$ cat src/rtl/sqrt_pkg.sv
// sqrt_pkg: shared widths and constants for the u32 square-root datapath
package sqrt_pkg;
  localparam int DATA_W = 32;
  localparam int XY_W = 33;
  localparam int HS_W = 4;
  localparam logic [XY_W-1:0] QUARTER = 33'h0_4000_0000;
endpackage

$ cat src/rtl/lzc32.sv
// lzc32: combinational leading-zero counter with all-zero flag
module lzc32 (
  input  logic [31:0] d,
  output logic [4:0]  cnt,
  output logic        zero
);
  always_comb begin
    cnt = '0;
    for (int i = 0; i < 32; i++)
      if (d[i]) cnt = 5'(31 - i);
  end
  assign zero = ~|d;
endmodule

$ cat src/rtl/sqrt_pre_norm.sv
// sqrt_pre_norm: even-shift normalization and CORDIC x/y formation, two-stage pipeline
module sqrt_pre_norm
  import sqrt_pkg::*;
#(
  parameter int TAG_W = 4
) (
  input  logic              clk,
  input  logic              rst,
  input  logic              in_valid,
  output logic              in_ready,
  input  logic [DATA_W-1:0] in_data,
  input  logic [TAG_W-1:0]  in_tag,
  output logic              out_valid,
  input  logic              out_ready,
  output logic [XY_W-1:0]   ix,
  output logic [XY_W-1:0]   iy,
  output logic [HS_W-1:0]   half_shift,
  output logic              is_zero,
  output logic [TAG_W-1:0]  out_tag
);
  logic              s1_valid, s1_zero, s1_en, s2_en, all_zero;
  logic [DATA_W-1:0] s1_m;
  logic [HS_W-1:0]   s1_hs;
  logic [TAG_W-1:0]  s1_tag;
  logic [4:0]        nz;
  lzc32 u_lzc (.d(in_data), .cnt(nz), .zero(all_zero));
  assign s2_en = !out_valid || out_ready;
  assign s1_en = !s1_valid || s2_en;
  assign in_ready = s1_en;
  always_ff @(posedge clk or posedge rst) begin
    if (rst) begin
      s1_valid   <= 1'b0;
      s1_m       <= '0;
      s1_hs      <= '0;
      s1_zero    <= 1'b0;
      s1_tag     <= '0;
      out_valid  <= 1'b0;
      ix         <= '0;
      iy         <= '0;
      half_shift <= '0;
      is_zero    <= 1'b0;
      out_tag    <= '0;
    end else begin
      if (s1_en) begin
        s1_valid <= in_valid;
        if (in_valid) begin
          s1_m    <= all_zero ? '0 : in_data << {nz[4:1], 1'b0};
          s1_hs   <= all_zero ? '0 : nz[4:1];
          s1_zero <= all_zero;
          s1_tag  <= in_tag;
        end
      end
      if (s2_en) begin
        out_valid <= s1_valid;
        if (s1_valid) begin
          ix         <= s1_zero ? '0 : {1'b0, s1_m} + QUARTER;
          iy         <= s1_zero ? '0 : {1'b0, s1_m} - QUARTER;
          half_shift <= s1_hs;
          is_zero    <= s1_zero;
          out_tag    <= s1_tag;
        end
      end
    end
  end
endmodule

$ cat config.mk
export PLATFORM = ihp-sg13g2
export DESIGN_NAME = sqrt_pre_norm
export DESIGN_NICKNAME = d
export VERILOG_FILES = /design/src/rtl/sqrt_pkg.sv /design/src/rtl/lzc32.sv /design/src/rtl/sqrt_pre_norm.sv
export SDC_FILE = /design/constraint.sdc
export NUM_CORES = 1
export LEC_CHECK = 0
export BUFFER_PORTS_ARGS = -buffer_cell sg13g2_buf_4
export CELL_PAD_IN_SITES_DETAIL_PLACEMENT = 0
export CELL_PAD_IN_SITES_GLOBAL_PLACEMENT = 1
export CORE_UTILIZATION = 40
export DETAILED_ROUTE_END_ITERATION = 12
export GPL_TIMING_DRIVEN = 0
export MAX_ROUTING_LAYER = Metal4
export PLACE_DENSITY_LB_ADDON = 0.25
export RECOVER_POWER = 25
export SKIP_LAST_GASP = 1
export SLEW_MARGIN = 30
export SYNTH_ARGS = -nofsm -noshare
export SYNTH_HDL_FRONTEND = slang
export SYNTH_SLANG_ARGS = --single-unit
$ cat constraint.sdc
create_clock -name clk -period 5.6 [get_ports clk]
set_input_delay 1.4 -clock clk [delete_from_list [all_inputs] [get_ports clk]]
set_output_delay 1.4 -clock clk [all_outputs]
set_load 0.005 [all_outputs]
* Yosys cells after proc, flatten, opt, wreduce, memory -nomap -nowiden *
Cells that the tools add are included.

word-level totals
  register bits after elaboration = 118
  output and inout bits = 77

operators by class
  add/sub/neg operators = 2
  shift operators = 1
  muxes and demuxes = 36
  reductions and logical operators = 8

operators by type and width
  kind                                                                    number
  5-bit 2-to-1 mux                                                        32
  33-bit 2-to-1 mux                                                       2
  32-bit by 31-bit adder with 33-bit output (second input constant)       1
  32-bit by 31-bit subtractor with 33-bit output (second input constant)  1
  32-bit 2-to-1 mux                                                       1
  32-bit OR reduction                                                     1
  32-bit by 5-bit left shift with 32-bit output                           1
  4-bit 2-to-1 mux                                                        1
  2-bit AND reduction                                                     2
  1-bit zero test                                                         3
  1-bit logical OR                                                        2

* Depth between registers and ports, before layout *
  depth in word-level cells = 34
  depth in mapped cells = 12
  mapped depth without buffers = 8

* Hierarchy *
A second synthesis with hierarchy kept.

unflattened totals
  cells, all modules = 558
  area, all modules = 9842.4 um2

modules (own cells, without submodules)
  module         instances  cells an instance  area each (um2)
  sqrt_pre_norm  1          483                9142.1
  lzc32          1          75                 700.3

* Least setup slack after synthesis *
No wires, ideal clock.

  path kind = input to output
  from = input port out_ready
  to = output port in_ready
  data arrival time = 1573 ps
  setup slack = 2627 ps
  stages on the path = 2
  buffers on the path = 1
  cell sequence = nand3b_1 -> buf_1

between the ends
  cells in the longest elaborated chain, start to end = 2

RTL lines
  what              line                 text
  from (decl)       sqrt_pre_norm.sv:14  input logic out_ready,
  1-bit logical OR  sqrt_pre_norm.sv:27  assign s2_en = !out_valid || out_ready;
  1-bit logical OR  sqrt_pre_norm.sv:28  assign s1_en = !s1_valid || s2_en;
  to (decl)         sqrt_pre_norm.sv:10  output logic in_ready,

Every way passes these cells.

* Worst setup path after layout *
Ends and elaborated chain as after synthesis.

==> impl_metrics.ini <==
[run_status]
outcome = finished with violations
violations = fanout limit

[timing]
hold_viol = 0
post-route-period-util = 0.5893
slew_viol_final = 0
rsz0062_at_grt = no
finalSetupTns_ns = 0
relSlewSlack = 0.8829
fanout_violations = 1
fin_crit_ns = 3.300
max_freq_mhz = 303.0
setup_violations = 0
final.setup_skew_ns = 0.003485
worstMarginPinSlew_ns = 0.2935

[worst_setup_path]
cp.arrival_ns = 1.90
crit_required_ns = 4.20
critical-path-max-stage-delay_ns = 0.20
worstPathCellList = dlygate4sd2_1 -> nand3b_1 -> buf_1 -> buf_4
critPathKind = primary input to output pin
cp-start-kind = primary input
slowest_stage = dlygate4sd2_1
end_kind = output pin
path_max_fanout = 4

[placement]
gp_congestion = 0.6836
placed_area_sq_mm = 0.01088
io_buffers = 102
dp.cells = 680
dpl.hpwl_um = 17670

[clock_tree]
postCtsSetupBuffers = 0
cts_made_buffers = 17
cts_sinks = 87
clk_pin_slew_ns = 0.03
clk_latency_ns = 0.29
clockBufferDepth = 2
cts_max_level = 4
cts_tree = done
cts-resized-gates = 0
clock-root-buffer = buf_8
postCtsHoldBufs = 0

[detailed_routing]
ant_nets = 0
drc_errors = 0
drt_first_iter_violations = 242
vias = 4447
post_drt_wl_per_cell_um = 30.66
firstDrtPassIters = 5
drt_wl_total_um = 21650
via_per_inst = 6.299

[power]
comb_power_share = 0.174
seq_power_share = 0.511
clock_power_share = 0.316
leakage_nw = 745.7
switchingPower_w = 0.0003809
internal_power_w = 0.001598
peakVddDrop_mv = 2.598
swShare = 0.1924
pwr_density_cell_mw_per_mm2 = 169.5

[layout]
seqCellArea_sq_mm = 0.004262
drive_above_1_share = 0.2139
fin_area_sq_mm = 0.01168
antenna_cells = 0
finalNetCount = 739
nFillCells = 1236
multi_input_area_sq_mm = 0.003990
finalNonFillerCells = 706
synthToLayoutAreaGrowth_pct = 28.29

[synthesis]
syn_area_sq_mm = 0.009106
synth_top_area_share = 0.4681
syn_area_per_cell_sq_um = 16.96
syn-num-nets = 577
netlist_instances = 537
ys_top_cells_by_area = dfrbpq_1 47%, mux4_1 6.7%, o21ai_1 6.0%
yosysSeqAreaShare = 0.4681
post-synth-top-area-cell = dfrbpq_1
ys_types = 30
yosysWarnings = 1
ys_seq_elements = 87

[grt]
grt.total_usage = 0.1180
antenna_found_initial = 0
overflow = 0
grt_max_degree = 17
grt_pass1_vias = 4724
grt_pass1_wl_um = 33340

[floorplan]
tap_cells = 0
core_sq_mm = 0.02215
die_y_um = 185.9
ios = 117
dieWidth_um = 185.9
initial_utilization = 0.4112
die-area_sq_mm = 0.03455
num_rows = 39

[flow_run]
max_cap_viol_count = 0

[worst_hold_path]
hold_class = register to register
## power groups by stage
stage	combinational (W)	sequential [W]	clock, W
floorplan	0.000153	0.00101	0
global route	0.000377	0.00102	0.000657
finish	0.000344	0.00101	0.000625
global placement	0.000338	0.00102	0
CTS	0.000350	0.00101	0.000632
detailed placement	0.000348	0.00102	0
## synthesized netlist by cell type, drive strengths merged
cell type	count
nand2b	34
nor2	25
and3	2
buf	79
inv	19
or4	3
nand2	59
nor3	14
mux4	16
xnor2	1
nand4	2
or2	7
dfrbpq	87
nor2b	3
and2	10
a22oi	22
a221oi	8
o21ai	60
nand3	5
nor4	10
mux2	23
a21oi	28
nand3b	3
a21o	17
## layout by cell type, fill, tap and decap left out, types with 14 or more instances in the layout
cell type	Yosys	layout
a21o_1	17	17
a21oi_1	26	26
a22oi_1	22	22
buf_1	53	94
buf_16	0	16
buf_4	8	108
dfrbpq_1	87	87
inv_1	19	28
mux2_1	23	23
mux4_1	16	16
nand2_1	59	59
nand2b_1	34	34
nor2_1	24	24
nor3_1	14	14
o21ai_1	60	60
## path summary, 6_finish.rpt
path / end / from / cells past startpoint / slack (ns)
setup reg to reg: s1_tag[2]$_DFFE_PP0P_ / s1_valid$_DFFE_PP0P_ / 8 / 4.03
hold / removal: s1_hs[1]$_DFFE_PP0P_ / s1_hs[1]$_DFFE_PP0P_ / 2 / 0.28
min in group asynchronous: s1_m[29]$_DFFE_PP0P_ / rst / 3 / 1.78
hold reg to reg: s1_hs[1]$_DFFE_PP0P_ / s1_hs[1]$_DFFE_PP0P_ / 2 / 0.28
max in group asynchronous: ix[12]$_DFFE_PP0P_ / rst / 5 / 3.20
setup / recovery: in_ready / out_ready / 4 / 2.30
## flip-flops by register name, summed over array words and instances (netlist names)
register,count
ix,33
s1_m,32
half_shift,4
out_tag,4
s1_hs,4
s1_tag,4
iy,2
is_zero,1
out_valid,1
s1_valid,1
s1_zero,1
## routing by layer
layer   vias up  wire length (um)  track usage
Metal2     2059             11140       0.2113
Metal3      114              9596       0.1349
Metal4        0               911     0.002985
Metal1     2274                 -            -
Metal5        -                 0            -
## layout make-up
type                       count  share of cell area
inverter                      19            0.008852
sequential                    87              0.3648
clock buffer                  17             0.06414
multi-input combinational    352              0.3415
buffer                        79             0.06430
clock inverter                 9            0.004193
timing repair buffer         143              0.1522
## critical path, delay by kind of cell
family	cells	cell delay, ns
buf+inv	3	0.40
simple gates	1	0.10
## stage by stage
step / utilization / hold slack [ns] / power [W] / setup WS, ns
2_1_floorplan: - / 0.2623 / 0.001162 / 2.487
3_3_place_gp: 0.4780 / 0.2747 / 0.001359 / 1.921
3_5_place_dp: 0.4914 / 0.2780 / 0.001368 / 2.130
4_1_cts: 0.5275 / 0.2857 / 0.001996 / 2.438
5_1_grt: 0.5275 / 0.2978 / 0.002056 / 2.265
6_report: 0.5275 / 0.2810 / 0.001980 / 2.300
## cell families after synthesis
family,after synthesis,synth area share
AOI/OAI and AO/OA,135,0.1515
and+or+nand+nor,177,0.1722
xor gates and xnor gates,1,0.001594
muxes,39,0.1128
buffers and inverters,98,0.09385
DFF,87,0.4681
Note: power is estimated with default switching activity, not from simulation.
